$ cat config.mk
export PLATFORM = ihp-sg13g2
export DESIGN_NAME = fu_op_decoder_issuer
export DESIGN_NICKNAME = d
export VERILOG_FILES = /design/src/rtl/fu_op_decoder_issuer.sv
export SDC_FILE = /design/constraint.sdc
export NUM_CORES = 1
export LEC_CHECK = 0
export BUFFER_PORTS_ARGS = -buffer_cell sg13g2_buf_4
export CAP_MARGIN = 30
export CORE_MARGIN = 20
export CORE_UTILIZATION = 44
export CTS_CLUSTER_SIZE = 6
export DETAILED_ROUTE_END_ITERATION = 8
export GPL_TIMING_DRIVEN = 0
export PLACE_DENSITY_LB_ADDON = 0.05
export SKIP_LAST_GASP = 1
export SLEW_MARGIN = 25
export SYNTH_ARGS = -nofsm -noshare
export SYNTH_HDL_FRONTEND = slang
export SYNTH_SLANG_ARGS = --single-unit
$ cat constraint.sdc
create_clock -name clk -period 1.2 [get_ports clk]
set_input_delay 0.12 -clock clk [delete_from_list [all_inputs] [get_ports clk]]
set_output_delay 0.12 -clock clk [all_outputs]
set_load 0.01 [all_outputs]
$ cat src/rtl/fu_op_decoder_issuer.sv
// Opcode decoder/issuer: FIFO-buffered commands, one-hot instruction, valid/ready output stage.
// Optional macro DEC_SEL_CHECK_EN drops commands with illegal operand selects and pulses sel_err.
module fu_op_decoder_issuer #(
  parameter int DEPTH = 4,
  localparam int CNTW = $clog2(DEPTH + 1)
) (
  input  logic            clk,
  input  logic            rst,
  input  logic            in_valid,
  output logic            in_ready,
  input  logic [2:0]      in_op,
  input  logic [2:0]      in_sel,
  output logic            out_valid,
  input  logic            out_ready,
  output logic [7:0]      instruction,
  output logic [2:0]      select,
  output logic [CNTW-1:0] count,
  output logic            sel_err
);

  localparam int PW = $clog2(DEPTH);

  typedef enum logic {IDLE, HOLD} state_t;

  state_t        state;
  logic [5:0]    mem [DEPTH];
  logic [PW-1:0] wr_ptr;
  logic [PW-1:0] rd_ptr;
  logic [2:0]    head_op;
  logic [2:0]    head_sel;
  logic          head_ok;
  logic          push;
  logic          pop;
  logic          load;

  assign in_ready  = (count < CNTW'(DEPTH));
  assign push      = in_valid && in_ready;
  assign out_valid = (state == HOLD);
  assign head_op   = mem[rd_ptr][5:3];
  assign head_sel  = mem[rd_ptr][2:0];

  // The head may leave the FIFO whenever the output register is empty or being consumed.
  assign pop  = (count != '0) && (!out_valid || out_ready);
  assign load = pop && head_ok;

`ifdef DEC_SEL_CHECK_EN
  assign head_ok = (head_sel == 3'b011) || (head_sel == 3'b101) || (head_sel == 3'b110);

  always_ff @(posedge clk or posedge rst) begin
    if (rst) begin
      sel_err <= 1'b0;
    end else begin
      sel_err <= pop && !head_ok;
    end
  end
`else
  assign head_ok = 1'b1;
  assign sel_err = 1'b0;
`endif

  // Storage carries no reset; occupancy is tracked by count and the pointers.
  always_ff @(posedge clk) begin
    if (push) begin
      mem[wr_ptr] <= {in_op, in_sel};
    end
  end

  always_ff @(posedge clk or posedge rst) begin
    if (rst) begin
      wr_ptr <= '0;
      rd_ptr <= '0;
      count  <= '0;
    end else begin
      if (push) begin
        wr_ptr <= wr_ptr + PW'(1);
      end
      if (pop) begin
        rd_ptr <= rd_ptr + PW'(1);
      end
      case ({push, pop})
        2'b10:   count <= count + CNTW'(1);
        2'b01:   count <= count - CNTW'(1);
        default: count <= count;
      endcase
    end
  end

  // Output stage: instruction/select only change on a load, so they hold while stalled or idle.
  always_ff @(posedge clk or posedge rst) begin
    if (rst) begin
      state       <= IDLE;
      instruction <= 8'h00;
      select      <= 3'b000;
    end else begin
      case (state)
        IDLE: begin
          if (load) begin
            state       <= HOLD;
            instruction <= 8'(1) << head_op;
            select      <= head_sel;
          end
        end
        HOLD: begin
          if (out_ready) begin
            if (load) begin
              instruction <= 8'(1) << head_op;
              select      <= head_sel;
            end else begin
              state <= IDLE;
            end
          end
        end
        default: state <= IDLE;
      endcase
    end
  end

endmodule

$ cat ihp-sg13g2_excerpts/config.mk
# From ihp-sg13g2/config.mk (excerpt)
# The design's config.mk overrides what is set with ?=.
export DONT_USE_CELLS += \
sg13g2_lgcp_1 \
sg13g2_sighold \
sg13g2_slgcp_1 \
sg13g2_dfrbp_2
export MIN_ROUTING_LAYER    ?= Metal2
export MAX_ROUTING_LAYER    ?= Metal5
$ cat ihp-sg13g2_excerpts/tech.lef
# From ihp-sg13g2/lef/sg13g2_tech.lef (excerpt)
LAYER Metal1
  TYPE ROUTING ;
  DIRECTION HORIZONTAL ;
  PITCH 0.42 ;
  WIDTH 0.16 ;
END Metal1
LAYER Metal2
  TYPE ROUTING ;
  DIRECTION VERTICAL ;
  PITCH 0.48 ;
  WIDTH 0.20 ;
END Metal2
LAYER Metal3
  TYPE ROUTING ;
  DIRECTION HORIZONTAL ;
  PITCH 0.42 ;
  WIDTH 0.20 ;
END Metal3
LAYER Metal4
  TYPE ROUTING ;
  DIRECTION VERTICAL ;
  PITCH 0.48 ;
  WIDTH 0.20 ;
END Metal4
LAYER Metal5
  TYPE ROUTING ;
  DIRECTION HORIZONTAL ;
  PITCH 0.42 ;
  WIDTH 0.20 ;
END Metal5
# From ihp-sg13g2/lef/sg13g2_stdcell.lef (excerpt)
SITE CoreSite
  CLASS CORE ;
  SIZE 0.48 BY 3.78 ;
END CoreSite
$ cat ihp-sg13g2_excerpts/setRC.tcl
# From ihp-sg13g2/setRC.tcl (excerpt)
# kohm/um and pF/um, for estimates until the routed wires are extracted.
set_layer_rc -layer Metal2 -resistance 2.53519E-03 -capacitance 1.69121E-04
set_layer_rc -layer Metal3 -resistance 1.54329E-03 -capacitance 1.82832E-04
set_layer_rc -layer Metal4 -resistance 6.31424E-04 -capacitance 1.66454E-04
set_layer_rc -layer Metal5 -resistance 6.84051E-04 -capacitance 8.57431E-05
set_wire_rc -signal -resistance 2.07259E-03 -capacitance 1.73072E-04
set_wire_rc -clock -resistance 2.48603E-03 -capacitance 1.44812E-04
$ cat ihp-sg13g2_excerpts/cells.lib
/* An excerpt, not the whole library; the values are those that the flow read. Cells: for some kinds
   of gate, the type with the most instances after synthesis (run 1). Some cells of the worst setup
   path after layout (run 1) are included. Some of that path's arcs have their delay table, with
   only the index points near the path's slews and loads. Where several tables fit an arc's edges,
   the slowest sets its delay; tables that set no delay on this path are left out. Everything else
   is left out. */
/* ihp-sg13g2/lib/sg13g2_stdcell_typ_1p20V_25C.lib */
library (sg13g2_stdcell_typ_1p20V_25C) {
  delay_model : table_lookup;
  capacitive_load_unit (1,pf);
  leakage_power_unit : "1pW";
  time_unit : "1ns";
  voltage_unit : "1V";
  input_threshold_pct_fall : 50;
  input_threshold_pct_rise : 50;
  nom_temperature : 25;
  nom_voltage : 1.2;
  output_threshold_pct_fall : 50;
  output_threshold_pct_rise : 50;
  slew_lower_threshold_pct_fall : 20;
  slew_lower_threshold_pct_rise : 20;
  slew_upper_threshold_pct_fall : 80;
  slew_upper_threshold_pct_rise : 80;
  operating_conditions (sg13g2_stdcell_typ_1p20V_25C) {
    process : 1;
    temperature : 25;
    voltage : 1.2;
  }
  lu_table_template (TIMING_DELAY_7x7ds1) {
    variable_1 : input_net_transition;
    variable_2 : total_output_net_capacitance;
  }
  cell (sg13g2_a21o_1) {
    area : 12.7008;
    pin (X) {
      direction : "output";
      function : "((A1*A2)+B1)";
      timing () {
        related_pin : "B1";
        timing_sense : positive_unate;
        timing_type : combinational;
        when : "(A1 * !A2)";
        cell_fall (TIMING_DELAY_7x7ds1) {
          index_1 ("0.0186, 0.0966");
          index_2 ("0.001, 0.0234");
          values ( \
            "0.0901402, 0.154753", \
            "0.12255, 0.187535" \
          );
        }
      }
    }
    pin (A1) {
      direction : "input";
      capacitance : 0.00271758;
      rise_capacitance : 0.00270998;
      fall_capacitance : 0.00272519;
    }
    pin (A2) {
      direction : "input";
      capacitance : 0.00280734;
      rise_capacitance : 0.00285139;
      fall_capacitance : 0.00276328;
    }
    pin (B1) {
      direction : "input";
      capacitance : 0.00263163;
      rise_capacitance : 0.00269596;
      fall_capacitance : 0.00256731;
    }
  }
  cell (sg13g2_buf_4) {
    area : 14.5152;
    pin (X) {
      direction : "output";
      function : "A";
      timing () {
        related_pin : "A";
        timing_sense : positive_unate;
        timing_type : combinational;
        cell_rise (TIMING_DELAY_7x7ds1) {
          index_1 ("0.0186, 0.0966, 0.174");
          index_2 ("0.001, 0.0936");
          values ( \
            "0.0708627, 0.146472", \
            "0.112562, 0.189354", \
            "0.142069, 0.221334" \
          );
        }
      }
    }
    pin (A) {
      direction : "input";
      capacitance : 0.00370215;
      rise_capacitance : 0.0038592;
      fall_capacitance : 0.00354511;
    }
  }
  cell (sg13g2_dfrbpq_1) {
    area : 48.9888;
    cell_leakage_power : 510.516;
    pin (Q) {
      direction : "output";
      function : "IQ";
      timing () {
        related_pin : "CLK";
        timing_sense : non_unate;
        timing_type : rising_edge;
        cell_rise (TIMING_DELAY_7x7ds1) {
          index_1 ("0.0186, 0.0966");
          index_2 ("0.001, 0.0234, 0.039");
          values ( \
            "0.156312, 0.221556, 0.264872", \
            "0.193883, 0.259702, 0.303134" \
          );
        }
      }
    }
    pin (CLK) {
      direction : "input";
      capacitance : 0.00276968;
      rise_capacitance : 0.00296935;
      fall_capacitance : 0.00253673;
    }
    pin (D) {
      direction : "input";
      capacitance : 0.00141962;
      rise_capacitance : 0.00140953;
      fall_capacitance : 0.00142972;
    }
    pin (RESET_B) {
      direction : "input";
      capacitance : 0.00508666;
      rise_capacitance : 0.00509659;
      fall_capacitance : 0.00507838;
    }
    ff (IQ,IQN) {
      clear : "RESET_B'";
      clocked_on : "CLK";
      next_state : "D";
    }
  }
  cell (sg13g2_mux2_1) {
    area : 18.144;
    cell_leakage_power : 246.339;
    pin (X) {
      direction : "output";
      function : "(!S*A0)+(S*A1)";
    }
    pin (A0) {
      direction : "input";
      capacitance : 0.00278055;
      rise_capacitance : 0.00282301;
      fall_capacitance : 0.00273808;
    }
    pin (A1) {
      direction : "input";
      capacitance : 0.00288461;
      rise_capacitance : 0.0029269;
      fall_capacitance : 0.00284232;
    }
    pin (S) {
      direction : "input";
      capacitance : 0.00505031;
      rise_capacitance : 0.00509659;
      fall_capacitance : 0.00500403;
    }
  }
  cell (sg13g2_nand2_1) {
    area : 7.2576;
    cell_leakage_power : 81.2456;
    pin (Y) {
      direction : "output";
      function : "!(A*B)";
    }
    pin (A) {
      direction : "input";
      capacitance : 0.00288593;
      rise_capacitance : 0.00292764;
      fall_capacitance : 0.00284422;
    }
    pin (B) {
      direction : "input";
      capacitance : 0.00297812;
      rise_capacitance : 0.00309603;
      fall_capacitance : 0.0028602;
    }
  }
  cell (sg13g2_nor2b_1) {
    area : 9.072;
    pin (Y) {
      direction : "output";
      function : "!(A+!B_N)";
      timing () {
        related_pin : "B_N";
        timing_sense : positive_unate;
        timing_type : combinational;
        cell_rise (TIMING_DELAY_7x7ds1) {
          index_1 ("0.0186, 0.0966");
          index_2 ("0.001, 0.0234, 0.039");
          values ( \
            "0.0718906, 0.203199, 0.292994", \
            "0.105429, 0.236985, 0.327056" \
          );
        }
      }
    }
    pin (A) {
      direction : "input";
      capacitance : 0.00292348;
      rise_capacitance : 0.00299738;
      fall_capacitance : 0.00284958;
    }
    pin (B_N) {
      direction : "input";
      capacitance : 0.00226593;
      rise_capacitance : 0.00229613;
      fall_capacitance : 0.00223574;
    }
  }
  cell (sg13g2_o21ai_1) {
    area : 9.072;
    cell_leakage_power : 126.64;
    pin (Y) {
      direction : "output";
      function : "!((A1+A2)*B1)";
    }
    pin (A1) {
      direction : "input";
      capacitance : 0.00337155;
      rise_capacitance : 0.00346418;
      fall_capacitance : 0.00327892;
    }
    pin (A2) {
      direction : "input";
      capacitance : 0.0033406;
      rise_capacitance : 0.00352754;
      fall_capacitance : 0.00315366;
    }
    pin (B1) {
      direction : "input";
      capacitance : 0.00320963;
      rise_capacitance : 0.00329962;
      fall_capacitance : 0.00311964;
    }
  }
  cell (sg13g2_or2_1) {
    area : 9.072;
    pin (X) {
      direction : "output";
      function : "(A+B)";
      timing () {
        related_pin : "A";
        timing_sense : positive_unate;
        timing_type : combinational;
        cell_rise (TIMING_DELAY_7x7ds1) {
          index_1 ("0.174, 0.3294");
          index_2 ("0.001, 0.0234");
          values ( \
            "0.117497, 0.184864", \
            "0.152188, 0.221451" \
          );
        }
      }
    }
    pin (A) {
      direction : "input";
      capacitance : 0.00246875;
      rise_capacitance : 0.0024593;
      fall_capacitance : 0.00247819;
    }
    pin (B) {
      direction : "input";
      capacitance : 0.00229712;
      rise_capacitance : 0.00234896;
      fall_capacitance : 0.00224527;
    }
  }
  cell (sg13g2_xnor2_1) {
    area : 14.5152;
    cell_leakage_power : 194.767;
    pin (Y) {
      direction : "output";
      function : "!(A^B)";
    }
    pin (A) {
      direction : "input";
      capacitance : 0.00562179;
      rise_capacitance : 0.00565498;
      fall_capacitance : 0.0055886;
    }
    pin (B) {
      direction : "input";
      capacitance : 0.00508831;
      rise_capacitance : 0.00510961;
      fall_capacitance : 0.00506701;
    }
  }
}
; ---- Cells and area after synthesis (run 1), for the excerpt's cell types
[synth_cells_by_type]
columns = cell, n, area_um2
row1 = dfrbpq_1, 43, 2106.5
row2 = mux2_1, 27, 489.9
row3 = nand2_1, 11, 79.8
row4 = o21ai_1, 8, 72.6
row5 = xnor2_1, 6, 87.1
row6 = a21o_1, 2, 25.4
row7 = or2_1, 2, 18.1
row8 = buf_4, 1, 14.5
row9 = nor2b_1, 1, 9.1
row10 = other types (19), 34, 513.4
row11 = total, 135, 3416.5

; ---- Worst setup path after layout (run 1), arc by arc
; With extracted wires. A load is pins plus wire; the timer also models wire resistance, so a delay can differ from the table's value at that load.
[layout_launch]
path_kind = flip-flop to flip-flop
launch_clock_arrival_ns = 0.2254
[layout_path_arcs]
columns = cell, pins, edge_in_out, wire_delay_in_ns, input_slew_ns, fanout, load_pF, arc_delay_ns
row1 = dfrbpq_1, CLK to Q, rise to rise, 0.0000, 0.0454, 2, 0.0081, 0.1900
row2 = nor2b_1, B_N to Y, rise to rise, 0.0001, 0.0430, 6, 0.0266, 0.2320
row3 = or2_1, A to X, rise to rise, 0.0002, 0.2299, 2, 0.0089, 0.1538
row4 = buf_4, A to X, rise to rise, 0.0001, 0.0502, 3, 0.0187, 0.1022
row5 = buf_1, A to X, rise to rise, 0.0001, 0.0361, 8, 0.0354, 0.1562
row6 = nor3_1, A to Y, rise to fall, 0.0001, 0.1494, 1, 0.0037, 0.0811
row7 = a21o_1, B1 to X, fall to fall, 0.0000, 0.0516, 1, 0.0021, 0.1071
[layout_capture]
t_arrival_ns = 1.2485
required_time_ns = 1.3137
path_slack_ns = 0.0653

==> results of run 1 <==
-- placed cells by master, fill, tap and decap left out, drive strengths merged, types with 2 or more instances in the layout --
cell,netlist,routed
nor2b,2,2
nor3,5,5
dfrbpq,43,43
mux2,27,27
nor2,4,4
inv,4,9
or2,2,2
a21o,2,2
xnor2,6,6
o21ai,8,8
nand2,12,12
mux4,6,6
tiehi,1,24
nand2b,4,4
buf,4,45
-- worst max-delay path: stages, from the launching register on --
cell and delay (ns):
dfrbpq_1 0.19, nor2b_1 0.23, or2_1 0.15, buf_4 0.10, buf_1 0.16, nor3_1 0.08
a21o_1 0.11
-- per-layer routing --
metal	vias up	part of all wire	routed length, µm
Metal1	625	-	-
Metal2	516	0.54	2890
Metal3	8	0.45	2430
Metal4	0	0.0080	43
Metal5	-	0	0
-- flip-flops by register name, indices dropped and copies added, names as in the netlist --
signal / count
instruction: 8
wr_ptr: 2
out_valid: 1
mem: 24
rd_ptr: 2
select: 3
count: 3
-- worst min-delay path by stage --
stage	slack, ns	depth (start not counted)	endpoint	start
final	0.09	2	mem[2][4]$_DFFE_PP_	in_op[1]
after detailed placement	0.28	2	instruction[2]$_DFFE_PP0P_	instruction[2]$_DFFE_PP0P_
after floorplan	0.25	1	mem[0][0]$_DFFE_PP_	in_sel[0]
after CTS	0.08	2	mem[2][4]$_DFFE_PP_	in_op[1]
after global routing	0.07	2	mem[2][4]$_DFFE_PP_	in_op[1]
after global placement	0.27	2	instruction[6]$_DFFE_PP0P_	instruction[6]$_DFFE_PP0P_
-- repair_timing --
| item | 4_1_cts | 5_1_grt |
|---|---|---|
| resized for setup | 0 | 1 |
| setup buffers | 0 | 2 |
| hold endpoints to repair | 0 | 0 |
| endpoints found under the setup margin | 0 | 16 |
-- per-stage QoR --
stage          power, W  utilization
2_1_floorplan   0.00413            -
3_3_place_gp    0.00457        0.540
5_1_grt         0.00551        0.574
3_5_place_dp    0.00464        0.545
4_1_cts         0.00525        0.567
6_report        0.00523        0.574
-- cells by family after synthesis --
family / synth area share
flops: 0.617
mux: 0.210
simple gates: 0.0844
compound gates: 0.0319
buf+inv: 0.0228
xor+xnor: 0.0297
other cells: 0.00425
-- layout make-up --
cell class	count	area (µm²)
Fill cell	371	3110
Sequential cell	43	2110
Multi-Input combinational cell	82	1220
Timing Repair Buffer	32	446
Tie cell	25	181
Clock buffer	9	131
Buffer	4	54.4
Clock inverter	5	27.2
Inverter	4	23.6
-- power by group --
| part | internal, W | switching (W) |
|---|---|---|
| sequential | 0.00283 | 0.000258 |
| combinational | 0.000943 | 0.000589 |
| clock | 0.000288 | 0.000323 |
==> impl_metrics.tcl, run 1 <==
set metrics [dict create \
    p_leak_nw 223 \
    maxCapViolCount 0 \
    die_h_um 128 \
    peakVddDrop_mv 4.91 \
    via_per_inst 5.63 \
    grt_max_degree 9 \
    hold_viol_final 0 \
    gr-max-usage-layer "Metal2" \
    clock_skew_ns 0.00357 \
    slew_viol_final 0 \
    clkTransAtPathRegs_ns 0.05 \
    drc_errors 0 \
    ff2ff_path_depth 6 \
    grt_pass1_vias 1250 \
    gr-usage-metal3 0.0777 \
    yosysTopAreaCellShare 0.617 \
    synthCells 135 \
    rrSetupSlack_ns 0.07 \
    root_buffer "buf_4" \
    startpoint_type "flip-flop" \
    synth_cell_types 28 \
    antenna_cells 0 \
    grt_use_metal2 0.123 \
    wl_um 5360 \
    core-area_um2 7300 \
    area_growth_pct 22.8 \
    drtIter0Drc 38 \
    netlist_top_cells_area "dfrbpq_1 62%, mux2_1 14%, mux4_1 6.7%" \
    r2r-start "out_valid$_DFF_PP0_" \
    hpwlAfterDp_um 3940 \
    wire_per_inst_um 26.3 \
    cts_max_path_buffers 2 \
    fin_setup_tns_ns 0 \
    whs_ns 0.0920 \
    rows 22 \
    drtPass1Iterations 4 \
    gr-usage-metal4 0 \
    num_vias 1149 \
    dp.cells 188 \
    crit_start "out_valid$_DFF_PP0_" \
    grt.overflow.total 0 \
    hp-class "primary input to flip-flop" \
    nets 211 \
    grt_first_pass_wirelength_um 8330 \
    reg2reg_to "instruction[4]$_DFFE_PP0P_" \
    final_cells 204 \
    antenna_found_initial 0 \
    cts_hold_buf 0 \
    cp_max_fo 8 \
    setup_viol 0 \
    final_area_um2 4190 \
    track_usage 0.0487 \
    worstSetupEndpointType "flip-flop" \
    cts.sinks 43 \
    crit_type "flip-flop to flip-flop" \
    synth.largest_area_cell "dfrbpq_1" \
    max_freq_ghz 0.881 \
    insertion_delay_ns 0.23 \
    dpl_cell_area_um2 3980 \
    routabilityCongestion 0.456 \
    status "finished clean" \
    antenna_left 0 \
    cp.arrival_ns 1.25 \
    period_needed_ns 1.13 \
    dpl_worst_slack_ns 0.0749 \
    io_pins 27 \
    die_x_um 128 \
    yosys_warnings 1 \
    critical_path_required_ns 1.31 \
    fp.dieArea_um2 16400 \
    worst_slack_ns 0.0653 \
    ys_ff_latch 43 \
    cp-endpoint "instruction[4]$_DFFE_PP0P_" \
    cts_tree "built" \
    htreeDepth 3 \
    p_per_area_nw_per_um2 1250 \
    slew_headroom 0.904 \
    rsz0062_at_grt "true" \
    yosysSeqAreaShare 0.617 \
    drive_gt1_frac 0.235 \
    start_util 0.468 \
    syn_area_per_cell_um2 25.3 \
    syn_area_um2 3420 \
    ys.flop_type "dfrbpq_1" \
    cts_buffers 9 \
    period_share 0.946 \
    synth_common_cells "43 x dfrbpq_1, 27 x mux2_1, 11 x nand2_1" \
    drv_fanout 0 \
    tapCellCount 0 \
    worst_pin_slew_ns 0.241 \
    synth.most_common_cell "dfrbpq_1" \
    portBuffers 25 \
]
No activity file was read; power rests on OpenSTA's default activity.
==> run 2, diff against run 1 <==
--- a/config.mk
+++ b/config.mk
@@ -5,6 +5,7 @@
 export SDC_FILE = /design/constraint.sdc
 export NUM_CORES = 1
 export LEC_CHECK = 0
+export ABC_AREA = 1
 export BUFFER_PORTS_ARGS = -buffer_cell sg13g2_buf_4
 export CAP_MARGIN = 30
 export CORE_MARGIN = 20
==> run 2 against run 1 <==
Against the previous run: via count up 42%; cell count up 54%; utilization down 0.20 points; critical path type unchanged; highest routed layer unchanged.
==> impl_metrics.tcl, run 2 <==
set metrics [dict create \
    period_share 0.920 \
    final_common_cell "nand2_1" \
    root_buffer "buf_4" \
    power.internal_w 0.00394 \
    wire_per_inst_um 20.5 \
    hp-class "primary input to flip-flop" \
    yosysTopAreaCellShare 0.557 \
    wl_um 6430 \
    synth_common_cells "72 x nand2_1, 43 x dfrbpq_1, 27 x o21ai_1" \
    io_pins 27 \
    yosys_warnings 1 \
    synth.most_common_cell "nand2_1" \
    rrSetupSlack_ns 0.1 \
    cpLargestDelayFamily "buffers and inverters" \
    ys_ff_latch 43 \
    slew_viol_final 0 \
    routabilityCongestion 0.488 \
    status "finished clean" \
    drtPass1Iterations 4 \
    yosysSeqAreaShare 0.557 \
    via_per_inst 5.21 \
    synthCells 238 \
    dpl_worst_slack_ns -0.0368 \
    worst_pin_slew_ns 0.235 \
    syn_area_um2 3780 \
    final_cell_mix "72 x nand2_1, 43 x dfrbpq_1, 39 x buf_4" \
    antenna_left 0 \
    grt_pass1_vias 1656 \
    p_leak_nw 236 \
    cts_max_path_buffers 2 \
    largest_reg_flops 24 \
    cp_slowest_cell "dfrbpq_1" \
    grt_first_pass_wirelength_um 10100 \
    worst_slack_ns 0.0964 \
    nets 321 \
    critical_path_required_ns 1.32 \
    top_register "mem" \
    ys.flop_type "dfrbpq_1" \
    maxCapViolCount 0 \
    cts.sinks 43 \
    hpwlAfterDp_um 4980 \
    antenna_found_initial 0 \
    hold_viol_final 0 \
    cts_buffers 9 \
    synth.largest_area_cell "dfrbpq_1" \
    swShare 0.278 \
    antenna_cells 0 \
    setup_viol 0 \
    path_buf_inv 4 \
    startpoint_type "flip-flop" \
    num_vias 1636 \
    slew_headroom 0.906 \
    rows 23 \
    fp.dieArea_um2 17600 \
    p_per_area_nw_per_um2 1190 \
    insertion_delay_ns 0.23 \
    syn_area_per_cell_um2 15.9 \
    peakVddDrop_mv 11.6 \
    critPathMaxStageDelay_ns 0.18 \
    cts_tree "built" \
    seqPwrFrac 0.553 \
    path_cells "buf_4 > buf_2 > inv_4 > buf_2 > nand3_1 > nand2_1 > nor2_2 > nand2_1 > nand2_1" \
    p_sw_w 0.00152 \
    rsz0062_at_grt "false" \
    clock_skew_ns 0.00458 \
    htreeDepth 3 \
    track_usage 0.0534 \
    largest_registers "mem: 24 flops, instruction: 8 flops" \
    die_x_um 133 \
    whs_ns 0.103 \
    portBuffers 25 \
    area_growth_pct 21.1 \
    crit_type "flip-flop to flip-flop" \
    grt_max_degree 9 \
    cp.arrival_ns 1.22 \
    start_util 0.472 \
    period_needed_ns 1.10 \
    max_freq_ghz 0.906 \
    cts_hold_buf 0 \
    die_h_um 133 \
    tapCellCount 0 \
    drc_errors 0 \
    drv_fanout 0 \
    power.share.clock 0.112 \
    worstSetupEndpointType "flip-flop" \
    power_frac_comb 0.335 \
    synth_cell_types 20 \
    drtIter0Drc 59 \
    netlist_top_cells_area "dfrbpq_1 56%, nand2_1 14%, o21ai_1 6.5%" \
    core-area_um2 8010 \
    crit_top_cell "nand2_1" \
    grt.overflow.total 0 \
    clkTransAtPathRegs_ns 0.05 \
    cp_max_fo 8 \
    drive_gt1_frac 0.204 \
]
-- run 2: power groups by stage --
stage          Combinational [W]  Sequential (W)  Clock (W)
2_1_floorplan            0.00120         0.00302          0
3_3_place_gp             0.00172         0.00304          0
3_5_place_dp             0.00183         0.00305          0
4_1_cts                  0.00184         0.00303   0.000633
5_1_grt                  0.00206         0.00307   0.000684
6_report                 0.00183         0.00302   0.000610
-- run 2: tightest hold or removal path: stages --
cell,delay [ns]
buf_4,0.06
nand2_2,0.06
xnor2_1,0.06
-- run 2: timing repair --
item / CTS / global route
gates resized for setup: 2 / 4
setup buffers: 0 / 1
setup endpoints to repair: 8 / 12
-- run 2: area by class of cell --
type                       count  area [µm²]
timing repair buffer          39         475
buffer                         9         151
inverter                      18         118
tie                           25         181
clock inverter                 5        27.2
sequential                    43        2110
clock buffer                   9         131
fill                         470        3430
multi-input combinational    166        1400
-- run 2: routing by layer --
layer | vias to the layer above | track usage | wire length (µm)
Metal5 | - | 0 | 0
Metal3 | 15 | 0.0899 | 3070
Metal1 | 906 | - | -
Metal2 | 715 | 0.128 | 3260
Metal4 | 0 | 0 | 97
-- run 2: worst paths after layout --
kind                                              end  cells after the start             startpoint
setup / recovery           instruction[4]$_DFFE_PP0P_                      9  rd_ptr[1]$_DFFE_PP0P_
hold / removal                  wr_ptr[0]$_DFFE_PP0P_                      3               in_valid
setup reg to reg           instruction[4]$_DFFE_PP0P_                      9  rd_ptr[1]$_DFFE_PP0P_
hold reg to reg                 wr_ptr[0]$_DFFE_PP0P_                      1  wr_ptr[0]$_DFFE_PP0P_
max in group asynchronous  instruction[0]$_DFFE_PP0P_                      4                    rst
min in group asynchronous       select[2]$_DFFE_PP0P_                      3                    rst
-- run 2: stage by stage --
stage,instances,power (W),util,cell area [µm²],setup TNS (ns)
6_report,314,0.00545,0.572,4580,0
5_1_grt,314,0.00581,0.572,4580,0
4_1_cts,313,0.00549,0.570,4570,0
3_5_place_dp,299,0.00487,0.550,4410,-0.218
3_3_place_gp,286,0.00476,0.538,4310,0
2_1_floorplan,261,0.00423,-,3950,0
-- run 2: cell families after synthesis --
| group | synth area share |
|---|---|
| buffers and inverters | 0.0710 |
| and+or+nand+nor | 0.272 |
| other | 0.00384 |
| xor gates and xnor gates | 0.0192 |
| DFF | 0.557 |
| AOI/OAI and AO/OA | 0.0772 |
==> run 3, diff against run 2 <==
--- a/config.mk
+++ b/config.mk
@@ -9,7 +9,7 @@
 export BUFFER_PORTS_ARGS = -buffer_cell sg13g2_buf_4
 export CAP_MARGIN = 30
 export CORE_MARGIN = 20
-export CORE_UTILIZATION = 44
+export CORE_UTILIZATION = 57
 export CTS_CLUSTER_SIZE = 6
 export DETAILED_ROUTE_END_ITERATION = 8
 export GPL_TIMING_DRIVEN = 0
==> run 3 against run 2 <==
Against the previous run: wire length rose by 2.1%; flip-flop and latch count did not move; count of clock-buffer cells in the layout did not move; critical path type unchanged; largest power group unchanged; highest routed layer unchanged.
==> impl_metrics.tcl, run 3 (synthesized netlist as in run 2, its figures left out) <==
set metrics [dict create \
    status "finished clean" \
    cp.arrival_ns 1.22 \
    whs_ns 0.111 \
    core-area_um2 6130 \
    peakVddDrop_mv 7.49 \
    startpoint_type "flip-flop" \
    hold_viol_final 0 \
    p_leak_nw 120 \
    hp-class "primary input to flip-flop" \
    grt_max_degree 9 \
    die_x_um 121 \
    io_pins 27 \
    area_growth_pct 21.9 \
    period_share 0.926 \
    p_sw_w 0.00156 \
    maxCapViolCount 0 \
    htreeDepth 3 \
    antenna_left 0 \
    cts_buffers 9 \
    power.share.clock 0.110 \
    cts_tree "built" \
    top_register "mem" \
    fillers 295 \
    cp_max_fo 8 \
    wire_per_inst_um 20.7 \
    antenna_cells 0 \
    num_vias 1682 \
    drtPass1Iterations 4 \
    worstSetupEndpointType "flip-flop" \
    max_freq_ghz 0.900 \
    rsz0062_at_grt "true" \
    clock_skew_ns 0.00485 \
    wl_um 6570 \
    power_frac_comb 0.342 \
    crit_type "flip-flop to flip-flop" \
    total_power_w 0.00551 \
    slew_headroom 0.907 \
    start_util 0.617 \
    portBuffers 25 \
    antenna_found_initial 0 \
    track_usage 0.0667 \
    post-route-util 0.752 \
    final_cells 317 \
    die_h_um 121 \
    final_common_cell "nand2_1" \
    drv_fanout 0 \
    hpwlAfterDp_um 5090 \
    swShare 0.282 \
    grt.overflow.total 0 \
    dp.cells 299 \
    clkTransAtPathRegs_ns 0.05 \
    slew_viol_final 0 \
    power.internal_w 0.00395 \
    setup_viol 0 \
    cts.sinks 43 \
    rows 20 \
    worst_pin_slew_ns 0.232 \
    nets 324 \
    largest_registers "mem: 24 flops, instruction: 8 flops" \
    drc_errors 0 \
    critical_path_required_ns 1.30 \
    via_per_inst 5.31 \
    multi_input_area_um2 1400 \
    seq_area_um2 2110 \
    cts_max_path_buffers 2 \
    seqPwrFrac 0.549 \
    routabilityCongestion 0.471 \
    final_cell_mix "72 x nand2_1, 43 x dfrbpq_1, 39 x buf_4" \
    period_needed_ns 1.11 \
    grt_first_pass_wirelength_um 10700 \
    root_buffer "buf_4" \
    tapCellCount 0 \
    drive_gt1_frac 0.211 \
    insertion_delay_ns 0.22 \
    drtIter0Drc 76 \
    fin_setup_tns_ns 0 \
    largest_reg_flops 24 \
    grt_pass1_vias 1770 \
    p_per_area_nw_per_um2 1190 \
    fp.dieArea_um2 14800 \
]
==> run 3: cell count changes in the layout (fill, tap and decap cells not counted), sizes merged <==
| cell | previous run | this run |
|---|---|---|
| buf | 57 | 60 |
==> run 3: critical path, cell delays in order, from the launching register on <==
cell,delay [ns]
dfrbpq_1,0.19
buf_4,0.09
buf_2,0.14
inv_4,0.04
buf_2,0.13
nand3_1,0.06
buf_2,0.09
nand2_1,0.06
nor2_2,0.09
nand2_1,0.07
nand2_1,0.03
==> run 3: layer usage <==
| metal | part of all wire | track usage | up-vias | wire length [µm] |
|---|---|---|---|---|
| Metal5 | 0 | 0 | - | 0 |
| Metal4 | 0.012 | 0 | 0 | 80 |
| Metal3 | 0.43 | 0.102 | 17 | 2850 |
| Metal2 | 0.55 | 0.174 | 756 | 3630 |
| Metal1 | - | - | 909 | - |
==> run 3: cell type report <==
class,instances,area share
clock inverter,5,0.00590
inverter,18,0.0256
multi-input combinational,166,0.303
sequential,43,0.457
tie,25,0.0393
buffer,9,0.0327
clock buffer,9,0.0283
timing repair buffer,42,0.109
==> run 3: timing repair <==
item	in CTS	in global routing
setup buffers	1	3
gates cloned	0	0
endpoints found under the setup margin	9	17
resized for setup	2	6
endpoints found under the hold margin	0	0
hold buffers	0	0
pin swaps	1	0
==> run 3: through the flow <==
step / setup slack, ns / cell area, µm²
after CTS: 0.00559 / 4580
after global placement: 0.252 / 4310
after global routing: -0.00693 / 4610
after floorplan: 0.387 / 3950
final: 0.0889 / 4610
after detailed placement: -0.0249 / 4410
==> run 3: path summary, 6_finish.rpt <==
check,from,end,slack (ns),cells after the start
worst min register to register,wr_ptr[0]$_DFFE_PP0P_,wr_ptr[0]$_DFFE_PP0P_,0.28,1
worst min-delay path,in_valid,wr_ptr[0]$_DFFE_PP0P_,0.11,3
worst max-delay path,rd_ptr[1]$_DFFE_PP0P_,instruction[6]$_DFFE_PP0P_,0.09,10
max in group asynchronous,rst,out_valid$_DFF_PP0_,0.65,4
worst max register to register,rd_ptr[1]$_DFFE_PP0P_,instruction[6]$_DFFE_PP0P_,0.09,10
min in group asynchronous,rst,select[2]$_DFFE_PP0P_,0.25,3
==> run 3: power groups by stage <==
| stage | clock network, W | registers [W] | logic, W |
|---|---|---|---|
| after global placement | 0 | 0.00303 | 0.00170 |
| after detailed placement | 0 | 0.00305 | 0.00183 |
| after floorplan | 0 | 0.00302 | 0.00120 |
| after CTS | 0.000623 | 0.00303 | 0.00186 |
| final | 0.000605 | 0.00302 | 0.00188 |
| after global routing | 0.000678 | 0.00307 | 0.00211 |
